<file path="src/rtl/elevator_dispatcher_if.sv">
// Call/step/target bundle between the call front end, the dispatcher and the car controller.
// The dispatcher sits on the master side; the controller and front end sit on the slave side.
interface elevator_dispatcher_if;
   localparam int unsigned FLOORS  = 16;
   localparam int unsigned FLOOR_W = 4;

   logic [FLOORS-1:0]  call;
   logic               up;
   logic               dwn;
   logic               complete;
   logic [FLOOR_W-1:0] req;
   logic [FLOORS-1:0]  pending;
   logic [FLOOR_W-1:0] pos;
   logic               dir_up;
   logic               busy;
   logic               served;
   logic [FLOOR_W-1:0] served_floor;
   logic               fault;

   modport master (
      input  call, up, dwn, complete,
      output req, pending, pos, dir_up, busy, served, served_floor, fault
   );

   modport slave (
      output call, up, dwn, complete,
      input  req, pending, pos, dir_up, busy, served, served_floor, fault
   );
endinterface

</file>
<file path="src/rtl/elevator_dispatcher.sv">
// SCAN call dispatcher for a single-car elevator: latches calls, tracks the car,
// issues one target at a time to the controller and clears the call on arrival.
module elevator_dispatcher #(
   parameter int unsigned DOOR_CYC   = 20,
   parameter int unsigned TRAVEL_MAX = 64
) (
   input  logic                  clk,
   input  logic                  rst,
   elevator_dispatcher_if.master bus
);

   localparam int unsigned FLOORS  = 16;
   localparam int unsigned FLOOR_W = 4;
   localparam int unsigned CNT_MAX = (DOOR_CYC > TRAVEL_MAX) ? DOOR_CYC : TRAVEL_MAX;
   localparam int unsigned CNT_W   = $clog2(CNT_MAX + 1);

   typedef enum logic [1:0] {
      S_IDLE,
      S_TRAVEL,
      S_DOOR
   } state_t;

   state_t             r_state;
   logic [FLOOR_W-1:0] r_req;
   logic [FLOORS-1:0]  r_pending;
   logic [FLOOR_W-1:0] r_pos;
   logic               r_dir_up;
   logic               r_busy;
   logic               r_served;
   logic [FLOOR_W-1:0] r_served_floor;
   logic               r_fault;
   logic [CNT_W-1:0]   r_cnt;

   state_t             w_state_nxt;
   logic [FLOOR_W-1:0] w_req_nxt;
   logic [FLOORS-1:0]  w_pending_nxt;
   logic [FLOOR_W-1:0] w_pos_nxt;
   logic               w_dir_nxt;
   logic               w_busy_nxt;
   logic               w_served_nxt;
   logic [FLOOR_W-1:0] w_sfloor_nxt;
   logic               w_fault_nxt;
   logic [CNT_W-1:0]   w_cnt_nxt;

   logic               w_above_vld;
   logic [FLOOR_W-1:0] w_above;
   logic               w_below_vld;
   logic [FLOOR_W-1:0] w_below;
   logic [FLOOR_W-1:0] w_tgt;
   logic               w_tgt_dir;
   logic               w_arrive;
   logic [FLOORS-1:0]  w_req_oh;
   logic [FLOORS-1:0]  w_tgt_oh;

   // Nearest pending floor on each side of the car, then the SCAN choice.
   always_comb begin
      w_above_vld = 1'b0;
      w_above     = '0;
      w_below_vld = 1'b0;
      w_below     = '0;
      for (int i = FLOORS - 1; i >= 0; i--) begin
         if (r_pending[i] && (FLOOR_W'(i) > r_pos)) begin
            w_above_vld = 1'b1;
            w_above     = FLOOR_W'(i);
         end
      end
      for (int i = 0; i < FLOORS; i++) begin
         if (r_pending[i] && (FLOOR_W'(i) < r_pos)) begin
            w_below_vld = 1'b1;
            w_below     = FLOOR_W'(i);
         end
      end

      w_tgt     = r_pos;
      w_tgt_dir = r_dir_up;
      if (r_pending[r_pos]) begin
         w_tgt = r_pos;
      end else if (r_dir_up) begin
         if (w_above_vld) begin
            w_tgt = w_above;
         end else begin
            w_tgt     = w_below;
            w_tgt_dir = 1'b0;
         end
      end else begin
         if (w_below_vld) begin
            w_tgt = w_below;
         end else begin
            w_tgt     = w_above;
            w_tgt_dir = 1'b1;
         end
      end
   end

   // Next-state and registered-output logic.
   always_comb begin
      w_state_nxt   = r_state;
      w_req_nxt     = r_req;
      w_pending_nxt = r_pending | bus.call;
      w_pos_nxt     = r_pos;
      w_dir_nxt     = r_dir_up;
      w_served_nxt  = 1'b0;
      w_sfloor_nxt  = r_served_floor;
      w_fault_nxt   = r_fault;
      w_cnt_nxt     = r_cnt;
      w_req_oh      = FLOORS'(1) << r_req;
      w_tgt_oh      = FLOORS'(1) << w_tgt;
      w_arrive      = bus.complete && !bus.up && !bus.dwn && (r_pos == r_req);

      // Simultaneous up and dwn is treated as no step.
      if (bus.up && !bus.dwn && (r_pos != FLOOR_W'(FLOORS - 1))) begin
         w_pos_nxt = r_pos + FLOOR_W'(1);
      end else if (bus.dwn && !bus.up && (r_pos != '0)) begin
         w_pos_nxt = r_pos - FLOOR_W'(1);
      end

      case (r_state)
         S_IDLE: begin
            if (r_pending != '0) begin
               w_req_nxt = w_tgt;
               w_dir_nxt = w_tgt_dir;
               w_cnt_nxt = '0;
               if (w_tgt == r_pos) begin
                  w_state_nxt   = S_DOOR;
                  w_pending_nxt = (r_pending | bus.call) & ~w_tgt_oh;
                  w_served_nxt  = 1'b1;
                  w_sfloor_nxt  = w_tgt;
               end else begin
                  w_state_nxt = S_TRAVEL;
               end
            end
         end

         S_TRAVEL: begin
            if (w_arrive) begin
               w_state_nxt   = S_DOOR;
               w_pending_nxt = (r_pending | bus.call) & ~w_req_oh;
               w_served_nxt  = 1'b1;
               w_sfloor_nxt  = r_req;
               w_cnt_nxt     = '0;
            end else if (r_cnt == CNT_W'(TRAVEL_MAX - 1)) begin
               w_state_nxt = S_IDLE;
               w_fault_nxt = 1'b1;
               w_cnt_nxt   = '0;
            end else begin
               w_cnt_nxt = r_cnt + CNT_W'(1);
            end
         end

         S_DOOR: begin
            // A call for the floor being served is already satisfied by the open door.
            w_pending_nxt = r_pending | (bus.call & ~w_req_oh);
            if (r_cnt == CNT_W'(DOOR_CYC - 1)) begin
               w_state_nxt = S_IDLE;
               w_cnt_nxt   = '0;
            end else begin
               w_cnt_nxt = r_cnt + CNT_W'(1);
            end
         end

         default: begin
            w_state_nxt = S_IDLE;
            w_cnt_nxt   = '0;
         end
      endcase

      w_busy_nxt = (w_state_nxt != S_IDLE);
   end

   always_ff @(posedge clk or negedge rst) begin
      if (!rst) begin
         r_state        <= S_IDLE;
         r_req          <= '0;
         r_pending      <= '0;
         r_pos          <= '0;
         r_dir_up       <= 1'b1;
         r_busy         <= 1'b0;
         r_served       <= 1'b0;
         r_served_floor <= '0;
         r_fault        <= 1'b0;
         r_cnt          <= '0;
      end else begin
         r_state        <= w_state_nxt;
         r_req          <= w_req_nxt;
         r_pending      <= w_pending_nxt;
         r_pos          <= w_pos_nxt;
         r_dir_up       <= w_dir_nxt;
         r_busy         <= w_busy_nxt;
         r_served       <= w_served_nxt;
         r_served_floor <= w_sfloor_nxt;
         r_fault        <= w_fault_nxt;
         r_cnt          <= w_cnt_nxt;
      end
   end

   assign bus.req          = r_req;
   assign bus.pending      = r_pending;
   assign bus.pos          = r_pos;
   assign bus.dir_up       = r_dir_up;
   assign bus.busy         = r_busy;
   assign bus.served       = r_served;
   assign bus.served_floor = r_served_floor;
   assign bus.fault        = r_fault;

endmodule

</file>
<file path="src/flat_wrapper.sv">
// flat-port wrapper written by rule: the top's interface ports become plain ports
module elevator_dispatcher_flat 
#(
   parameter int unsigned DOOR_CYC   = 20,
   parameter int unsigned TRAVEL_MAX = 64
)
  (clk, rst, bus_call, bus_up, bus_dwn, bus_complete, bus_req, bus_pending, bus_pos, bus_dir_up, bus_busy, bus_served, bus_served_floor, bus_fault);
  elevator_dispatcher_if bus_i ();
  input  logic clk;
  input  logic rst;
  input wire logic [$bits(bus_i.call)-1:0] bus_call;
  input wire logic [$bits(bus_i.up)-1:0] bus_up;
  input wire logic [$bits(bus_i.dwn)-1:0] bus_dwn;
  input wire logic [$bits(bus_i.complete)-1:0] bus_complete;
  output wire logic [$bits(bus_i.req)-1:0] bus_req;
  output wire logic [$bits(bus_i.pending)-1:0] bus_pending;
  output wire logic [$bits(bus_i.pos)-1:0] bus_pos;
  output wire logic [$bits(bus_i.dir_up)-1:0] bus_dir_up;
  output wire logic [$bits(bus_i.busy)-1:0] bus_busy;
  output wire logic [$bits(bus_i.served)-1:0] bus_served;
  output wire logic [$bits(bus_i.served_floor)-1:0] bus_served_floor;
  output wire logic [$bits(bus_i.fault)-1:0] bus_fault;
  assign bus_i.call = bus_call;
  assign bus_i.up = bus_up;
  assign bus_i.dwn = bus_dwn;
  assign bus_i.complete = bus_complete;
  assign bus_req = bus_i.req;
  assign bus_pending = bus_i.pending;
  assign bus_pos = bus_i.pos;
  assign bus_dir_up = bus_i.dir_up;
  assign bus_busy = bus_i.busy;
  assign bus_served = bus_i.served;
  assign bus_served_floor = bus_i.served_floor;
  assign bus_fault = bus_i.fault;
  elevator_dispatcher #(.DOOR_CYC(DOOR_CYC), .TRAVEL_MAX(TRAVEL_MAX)) u_core (.clk(clk), .rst(rst), .bus(bus_i));
endmodule
</file>
<file path="config.mk">
export PLATFORM = ihp-sg13g2
export DESIGN_NAME = elevator_dispatcher_flat
export DESIGN_NICKNAME = d
export VERILOG_FILES = /design/src/rtl/elevator_dispatcher_if.sv /design/src/rtl/elevator_dispatcher.sv /design/src/flat_wrapper.sv
export SDC_FILE = /design/constraint.sdc
export NUM_CORES = 1
export LEC_CHECK = 0
export BUFFER_PORTS_ARGS = -buffer_cell sg13g2_buf_2
export CAP_MARGIN = 20
export CORE_MARGIN = 20
export CORE_UTILIZATION = 50
export DETAILED_ROUTE_END_ITERATION = 8
export GPL_ROUTABILITY_DRIVEN = 1
export PLACE_DENSITY = 0.7
export SLEW_MARGIN = 20
export SYNTH_ARGS = -nofsm -noshare
export SYNTH_HDL_FRONTEND = slang
export SYNTH_SLANG_ARGS = --single-unit
</file>
<file path="constraint.sdc">
create_clock -name clk -period 3.9 [get_ports clk]
set_input_delay 0.78 -clock clk [delete_from_list [all_inputs] [get_ports clk]]
set_output_delay 0.78 -clock clk [all_outputs]
set_load 0.01 [all_outputs]
</file>
==> key figures, run 1 <==
Clock network
  • Clock sink count: 41
  • CTS tree: done
  • CTS Root Cell: buf_4
  • CTS Hold Bufs: 0
  • Worst-Skew Late Latency: about 0.23 ns
  • H-tree depth: 3
  • Clock Pin Slew Worst Setup and Hold Paths: about 0.050 ns
  • Post-CTS Setup Bufs: 0
  • Resize count post-CTS: 0
  • Clk buf depth: 2
  • Cts bufs inserted: 9

Cells and area
  • Fill cells: 803
  • Diodes inserted: 0
  • Area Growth Syn to Fin: 7.080%
  • Nets@finish: roughly 640
  • Layout cell share with drive strength beyond 1: 11.31%

Die
  • Ports: 53
  • Core Box Area: around 13000 sq um
  • Tapcells: 0
  • Starting density of the core: between 50% and 60%
  • Die ar.: ~25000 sq um
  • Number of core rows: 30
  • Die Span Y: ~160 um
  • Die width: 158.5 um

Detailed routing
  • Avg WL per Cell: 27.97 um
  • Total Wirelength: 17310 um
  • DR vias: between 4000 and 5000
  • DR iter-0 viols: 421
  • Detail Route Antenna Nets: 0
  • Routed vias/inst: slightly below 7
  • First-pass DRT Iterations: 5
  • DRC: 0

Global routing
  • Initial antenna violation count: 0
  • Largest net degree at the start of global routing: 9
  • First-pass GRT wire length: 27370 um
  • Tot GR Track Use: 9.195%
  • Grt total ovfl: 0
  • Vias in the first global route: slightly above 4000

Power
  • Sequential share of power: about a third
  • Final total power: about 2700 uW
  • Switching power: roughly 1200 uW
  • Pleak: approximately 0.4 uW
  • Power density over the cells: 356.4 nW/um^2
  • VDD IR max: around 0.0043 V
  • Proportion of power drawn by the clock network: under 10%
  • Int Pwr: between 1500 and 2000 uW
  • Switching share of power: between 40% and 50%
  • Combinational share of power: 59.9%

Setup path
  • R2r startpoint: u_core.bus.pos[1]$_DFFE_PN0P_
  • Worst EP arrival: 2.83 ns
  • Critical Path RT: roughly 4.0 ns
  • Critical Path End Type: register
  • Critical path launch point type: register
  • Kind of critical path: reg2reg
  • Cell at the slowest stage of the critical path: dfrbpq_1
  • Most used cell, CP: buf_1
  • Crit path from: u_core.bus.pos[1]$_DFFE_PN0P_
  • Crit path max-delay family: buffers and inverters
  • Max FO, Critical Path: 8
  • Max stage delay on crit path: between 0.2 and 0.25 ns
  • Worst Path Buf+Inv: 5
  • Worst path cell trace: buf_1 > buf_1 > buf_1 > o21ai_1 > a22oi_1 > nand3b_1 > or3_1 > and2_1 > o21ai_1 > xnor2_1 > nand4_1 > nand2_2 > buf_1 > buf_1 > a21oi_1

Worst hold path
  • Hold path startpoint: u_core.bus.served_floor[1]$_DFFE_PN0P_
  • Hold Crit Class: reg2reg

Yosys
  • Post-synthesis compound-gate area fraction: approximately a fifth
  • Cell variety after synth: 35
  • Post-Syn Area: about 7000 sq um
  • XOR/XNOR share of the synthesized area: between 2 and 3%
  • Simple-gate portion of the synthesized area: 32.20%
  • Ys flop type: dfrbpq_1
  • Synth warn: 1
  • Sequential share of the synthesized area: 28.61%
  • Post-synthesis net count: between 500 and 600
  • Synthesis-stage register bit count: slightly above 40
  • Post-synth top area cell: dfrbpq_1
  • Cells after Synth: ~540
  • Most common cell in the netlist: o21ai_1
  • Mapped Avg Cell Area: around 13 sq um
  • Synth area leaders: dfrbpq_1 29%, o21ai_1 8.4%, nor2_1 5.2%
  • Share of Yosys cell area claimed by the top area cell type: between 20 and 30%
  • Main combinational cell family by area after synthesis: simple AND/OR/NAND/NOR gates
  • Post-synthesis mux area share: roughly 5.6%
  • Most common library cells after synthesis: 65 x o21ai_1, 50 x nor2_1, 43 x nand2_1

Timing
  • Worst Skew: roughly 0.015 ns
  • Max-fanout violation count: 0
  • Worst-Margin Slew: ~0.59 ns
  • Post-layout min period: 2.729 ns
  • Final Cycle Share: between 60% and 70%
  • RSZ-0062 raised after global routing: no
  • Setup WS post-layout: approximately 1.2 ns
  • Count of final hold-check violations: 0
  • Max Fclk: about 370 MHz
  • Fin Setup TNS: 0 ns
  • Finish-stage setup viols: 0
  • Worst rel slew slack: around three quarters
  • Slew Viols, Final: 0

Place
  • IO buf count: 52
  • GPL Wtd Cong: around 0.5
  • Detailed Place HPWL: roughly 14000 um
  • Pre-CTS WS: around 1.3 ns

Status
  • Status: finished clean

Run
  • Max Cap Violations: 0
==> kinds of logic (layout without fill, tap and decap cells) <==
| group | count (synthesis) | count (layout) |
|---|---|---|
| AOI/OAI and AO/OA | 144 | 144 |
| xor gates and xnor gates | 13 | 13 |
| buffers and inverters | 79 | 154 |
| DFF | 41 | 41 |
| muxes | 14 | 14 |
| and+or+nand+nor | 253 | 253 |
==> power by group through the flow <==
stage	registers, uW	logic [uW]	clock network [uW]
3_5_place_dp	879	1580	0
2_1_floorplan	844	1270	0
4_1_cts	871	1590	205
6_report	872	1610	202
5_1_grt	887	1760	221
3_3_place_gp	877	1560	0
==> final timing paths <==
path / to / slack, ns / depth (start not counted)
setup / recovery: u_core.bus.pending[15]$_DFF_PN0_ / 1.17 / 15
hold / removal: u_core.bus.served_floor[1]$_DFFE_PN0P_ / 0.29 / 2
setup reg to reg: u_core.bus.pending[15]$_DFF_PN0_ / 1.17 / 15
hold reg to reg: u_core.bus.served_floor[1]$_DFFE_PN0P_ / 0.29 / 2
max in group asynchronous: u_core.r_cnt[1]$_DFFE_PN0P_ / 2.31 / 5
min in group asynchronous: u_core.bus.pending[0]$_DFF_PN0_ / 0.75 / 1
==> state kept, by name, summed over array words and instances (netlist names) <==
signal	flops
u_core.bus.busy	1
u_core.bus.pos	4
u_core.r_state	2
u_core.bus.dir_up	1
u_core.r_cnt	7
u_core.bus.served_floor	4
u_core.bus.served	1
u_core.bus.pending	16
u_core.bus.fault	1
u_core.bus.req	4
==> worst register-to-register path, stage by stage (launching register included) <==
cell	delay [ns]
dfrbpq_1	0.24
buf_1	0.17
buf_1	0.20
buf_1	0.23
o21ai_1	0.14
a22oi_1	0.19
nand3b_1	0.15
or3_1	0.21
and2_1	0.09
o21ai_1	0.16
xnor2_1	0.13
nand4_1	0.14
nand2_2	0.08
buf_1	0.17
buf_1	0.20
a21oi_1	0.09
==> final cells by class <==
class | instances | area (sq um) | share of cell area, %
Multi-Input combinational cell | 424 | 4295 | 57.12
Sequential cell | 41 | 2009 | 26.71
Timing Repair Buffer | 111 | 899.9 | 11.97
Inverter | 27 | 147.0 | 1.955
Clock buffer | 9 | 130.6 | 1.737
Clock inverter | 7 | 38.10 | 0.5068
==> routing by layer <==
| layer | share of wire (%) | global-route usage (%) | wire (um) | vias up |
|---|---|---|---|---|
| Metal1 | - | - | - | 2074 |
| Metal4 | 7.5 | 0.2144 | 1290 | 13 |
| Metal5 | 0.58 | 0 | 101 | - |
| Metal3 | 43 | 14.08 | 7418 | 230 |
| Metal2 | 49 | 23.65 | 8501 | 1962 |
==> placed cells by master, fill, tap and decap left out, types with 11 or more instances in the layout <==
master,n
o21ai_1,65
buf_1,59
buf_2,52
nor2_1,50
nand2_1,43
dfrbpq_1,41
inv_1,34
a21oi_1,34
nor3_1,33
nand2b_1,22
nand3_1,19
a22oi_1,19
a21o_1,18
and2_1,16
nor2b_1,15
nand4_1,12
or2_1,11
==> per-stage QoR <==
| step | std cells | utilization, % | hold WS, ns | instance area, sq um |
|---|---|---|---|---|
| after floorplan | 544 | - | 0.2874 | 7022 |
| after global placement | 603 | 54.89 | 0.2743 | 7350 |
| after detailed placement | 603 | 54.89 | 0.2772 | 7350 |
| after CTS | 619 | 56.15 | 0.2915 | 7519 |
| after global routing | 619 | 56.15 | 0.3090 | 7519 |
| final | 619 | 56.15 | 0.2879 | 7519 |
(Power assumes the default switching activity.)
==> run 2, diff against run 1 <==
--- a/config.mk
+++ b/config.mk
@@ -5,13 +5,14 @@
 export SDC_FILE = /design/constraint.sdc
 export NUM_CORES = 1
 export LEC_CHECK = 0
+export ABC_AREA = 1
 export BUFFER_PORTS_ARGS = -buffer_cell sg13g2_buf_2
 export CAP_MARGIN = 20
 export CORE_MARGIN = 20
 export CORE_UTILIZATION = 50
 export DETAILED_ROUTE_END_ITERATION = 8
 export GPL_ROUTABILITY_DRIVEN = 1
-export PLACE_DENSITY = 0.7
+export PLACE_DENSITY = 0.74
 export SLEW_MARGIN = 20
 export SYNTH_ARGS = -nofsm -noshare
 export SYNTH_HDL_FRONTEND = slang
==> constraint.sdc (replaced) <==
create_clock -name clk -period 2.4 [get_ports clk]
set_input_delay 0.48 -clock clk [delete_from_list [all_inputs] [get_ports clk]]
set_output_delay 0.48 -clock clk [all_outputs]
set_load 0.01 [all_outputs]
==> run 2 against run 1 <==
Sequential power is 11% higher; worst hold slack lost 0.0010 ns; sequential cell count stayed put; total power grew 1.4%; first-iteration DRC count down 29%; fmax up 24%; design area down 6.5%; count of clock-buffer cells in the layout unchanged; critical path depth is 7 higher; synthesized cell count rose by 0.37%; register-to-register slack worse by 0.97 ns; critical path type unchanged; largest cell class unchanged.
==> key figures, run 2 <==
Setup path
  • Cell at the slowest stage of the critical path: dfrbpq_2
  • Kind of critical path: reg2reg
  • Max stage delay on crit path: 0.24 ns
  • R2r setup slk: slightly above 0.2 ns
  • R2r worst-path depth: 22
  • Worst Path Buf+Inv: 2
  • R2r startpoint: u_core.bus.pos[3]$_DFFE_PN0P_
  • Worst EP arrival: ~2.3 ns
  • Critical path depth: 22
  • Critical path launch point type: register
  • End of the worst register-to-register path: u_core.bus.pending[2]$_DFF_PN0_
  • Max FO, Critical Path: 7
  • Crit path from: u_core.bus.pos[3]$_DFFE_PN0P_
  • Worst path cell trace: buf_2 > nand3_1 > nor2_1 > nor2_1 > nand2_1 > nand2b_2 > nand2b_2 > nand2_2 > nand3_1 > nand3_1 > nand2_1 > nand2_1 > nand2_1 > nand2_2 > nor2_2 > nor2b_2 > nand2_2 > nand2_2 > buf_1 > nand2_1 > nor2_1 > nor2b_1
  • Crit path max-delay family: simple AND/OR/NAND/NOR gates
  • Critical Path End Type: register
  • CP endpoint: u_core.bus.pending[2]$_DFF_PN0_
  • Critical Path RT: 2.51 ns
  • Most used cell, CP: nand2_1

Die
  • Die width: between 150 and 200 um
  • Tapcells: 0
  • Starting density of the core: 51.86%
  • Die ar.: approximately 24000 sq um
  • Core Box Area: approximately 12000 sq um
  • Number of core rows: 29
  • Ports: between 50 and 60
  • Die Span Y: 153.5 um

Detailed routing
  • Total Wirelength: between 10000 and 15000 um
  • First-pass DRT Iterations: 4
  • Routed vias/inst: 6.000
  • Detail Route Antenna Nets: 0
  • Avg WL per Cell: 23.80 um
  • DRC: 0
  • DR iter-0 viols: about 300
  • DR vias: approximately 3800

Cells and area
  • Final non-filler cell area: about 7000 sq um
  • Nets@finish: 642
  • Layout cell share with drive strength beyond 1: approximately a fifth
  • Fill cells: between 700 and 800
  • Commonest non-fill, non-tap cells in the layout: 85 x nand2_1, 82 x nor2_1, 60 x a21oi_1, 55 x inv_1, 54 x buf_2
  • Most common cell after layout, fill and taps aside: nand2_1
  • Diodes inserted: 0
  • Multi-input logic area: roughly 3800 sq um
  • Seq. cell area: between 2000 and 2500 sq um
  • Final Util: approximately 57%
  • Area Growth Syn to Fin: 9.129%
  • Number of flip-flops in the largest register: 16

Place
  • IO buf count: 52
  • GPL Wtd Cong: 0.4959
  • Detailed Place HPWL: 12400 um
  • Post-DP Area: 6849 sq um

Yosys
  • Cells after Synth: 546
  • Synth warn: 1
  • Synth area leaders: dfrbpq_1 31%, nand2_1 9.6%, nor2_1 9.2%
  • Post-synthesis net count: 567
  • Post-Syn Area: between 6000 and 7000 sq um
  • Post-synth top area cell: dfrbpq_1
  • Synthesis-stage register bit count: 41
  • Ys flop type: dfrbpq_1
  • Most common library cells after synthesis: 85 x nand2_1, 82 x nor2_1, 60 x a21oi_1
  • Sequential share of the synthesized area: a little over 30%
  • Mapped Avg Cell Area: about 12 sq um
  • Cell variety after synth: 32
  • Most common cell in the netlist: nand2_1
  • Share of Yosys cell area claimed by the top area cell type: between 30% and 40%

Timing
  • Fin Setup TNS: 0 ns
  • Worst-Margin Slew: 0.3456 ns
  • Worst Skew: between 0.01 and 0.015 ns
  • Max Fclk: 454.8 MHz
  • Count of final hold-check violations: 0
  • Slew Viols, Final: 0
  • Max-fanout violation count: 0
  • Finish-stage setup viols: 0
  • RSZ-0062 raised after global routing: no
  • Final Cycle Share: 91.62%
  • Worst rel slew slack: between 80 and 90%
  • Post-layout min period: 2.199 ns

Worst hold path
  • Hold path depth: 1
  • Hold path startpoint: u_core.bus.fault$_DFFE_PN0P_
  • Hold Crit Class: reg2reg

Clock network
  • Post-CTS Setup Bufs: 0
  • Resize count post-CTS: 0
  • Clock Pin Slew Worst Setup and Hold Paths: 0.05 ns
  • H-tree depth: 3
  • Clk buf depth: 2
  • Cts bufs inserted: 9
  • CTS Hold Bufs: 0
  • CTS tree: done
  • Worst-Skew Late Latency: roughly 0.24 ns
  • CTS Root Cell: buf_4
  • Clock sink count: 41

Power
  • VDD IR max: slightly below 0.005 V
  • Pleak: around 0.36 uW
  • Power density over the cells: approximately 390 nW/um^2

Status
  • Status: finished clean

Global routing
  • Grt total ovfl: 0
  • Largest net degree at the start of global routing: 9
  • Tot GR Track Use: between 8 and 9%
  • Vias in the first global route: roughly 3700
  • Initial antenna violation count: 0
  • First-pass GRT wire length: 23570 um

Run
  • Max Cap Violations: 0
==> run 2: through the flow <==
step                total power (uW)  instances  worst slack, ns  hold WS [ns]
finish                          2718        626           0.2011        0.2869
global route                    2912        626         0.005991        0.3123
CTS                             2687        626           0.1124        0.2882
detailed placement              2367        610           0.1345        0.2752
global placement                2351        610           0.1727        0.2738
floorplan                       2136        546           0.5034        0.2702
==> run 2: how the worst min path moves through the flow <==
| stage | to | slack [ns] |
|---|---|---|
| 2_1_floorplan | u_core.r_cnt[1]$_DFFE_PN0P_ | 0.27 |
| 3_3_place_gp | u_core.bus.fault$_DFFE_PN0P_ | 0.27 |
| 3_5_place_dp | u_core.bus.fault$_DFFE_PN0P_ | 0.28 |
| 4_1_cts | u_core.bus.fault$_DFFE_PN0P_ | 0.29 |
| 5_1_grt | u_core.bus.fault$_DFFE_PN0P_ | 0.31 |
| 6_report | u_core.bus.fault$_DFFE_PN0P_ | 0.29 |
==> run 2: cells by family (layout without fill, tap and decap cells) <==
| logic type | count (synthesis) | in the layout | share of synthesized area, % |
|---|---|---|---|
| and+or+nand+nor | 332 | 332 | 44.15 |
| buffers and inverters | 74 | 154 | 9.552 |
| muxes | 2 | 2 | 0.5635 |
| xor gates and xnor gates | 6 | 6 | 1.353 |
| AOI/OAI and AO/OA | 91 | 91 | 13.19 |
| DFF | 41 | 41 | 31.19 |
==> run 2: final cells by class <==
type	count	share of cell area, %
multi-input combinational	431	54.30
sequential	41	28.69
timing repair buffer	82	9.863
inverter	56	4.751
clock buffer	9	1.859
clock inverter	7	0.5422
==> run 2: report_power, final <==
| part | switching (uW) | internal [uW] |
|---|---|---|
| registers | 51.0 | 919 |
| logic | 940 | 489 |
| clock network | 171 | 147 |
==> run 2: per-layer routing <==
metal	GRT usage [%]	wire length, um	vias to the layer above
Metal1	-	-	1945
Metal2	22.64	7588	1679
Metal3	13.32	6522	132
Metal4	0	787	0
Metal5	0	0	-
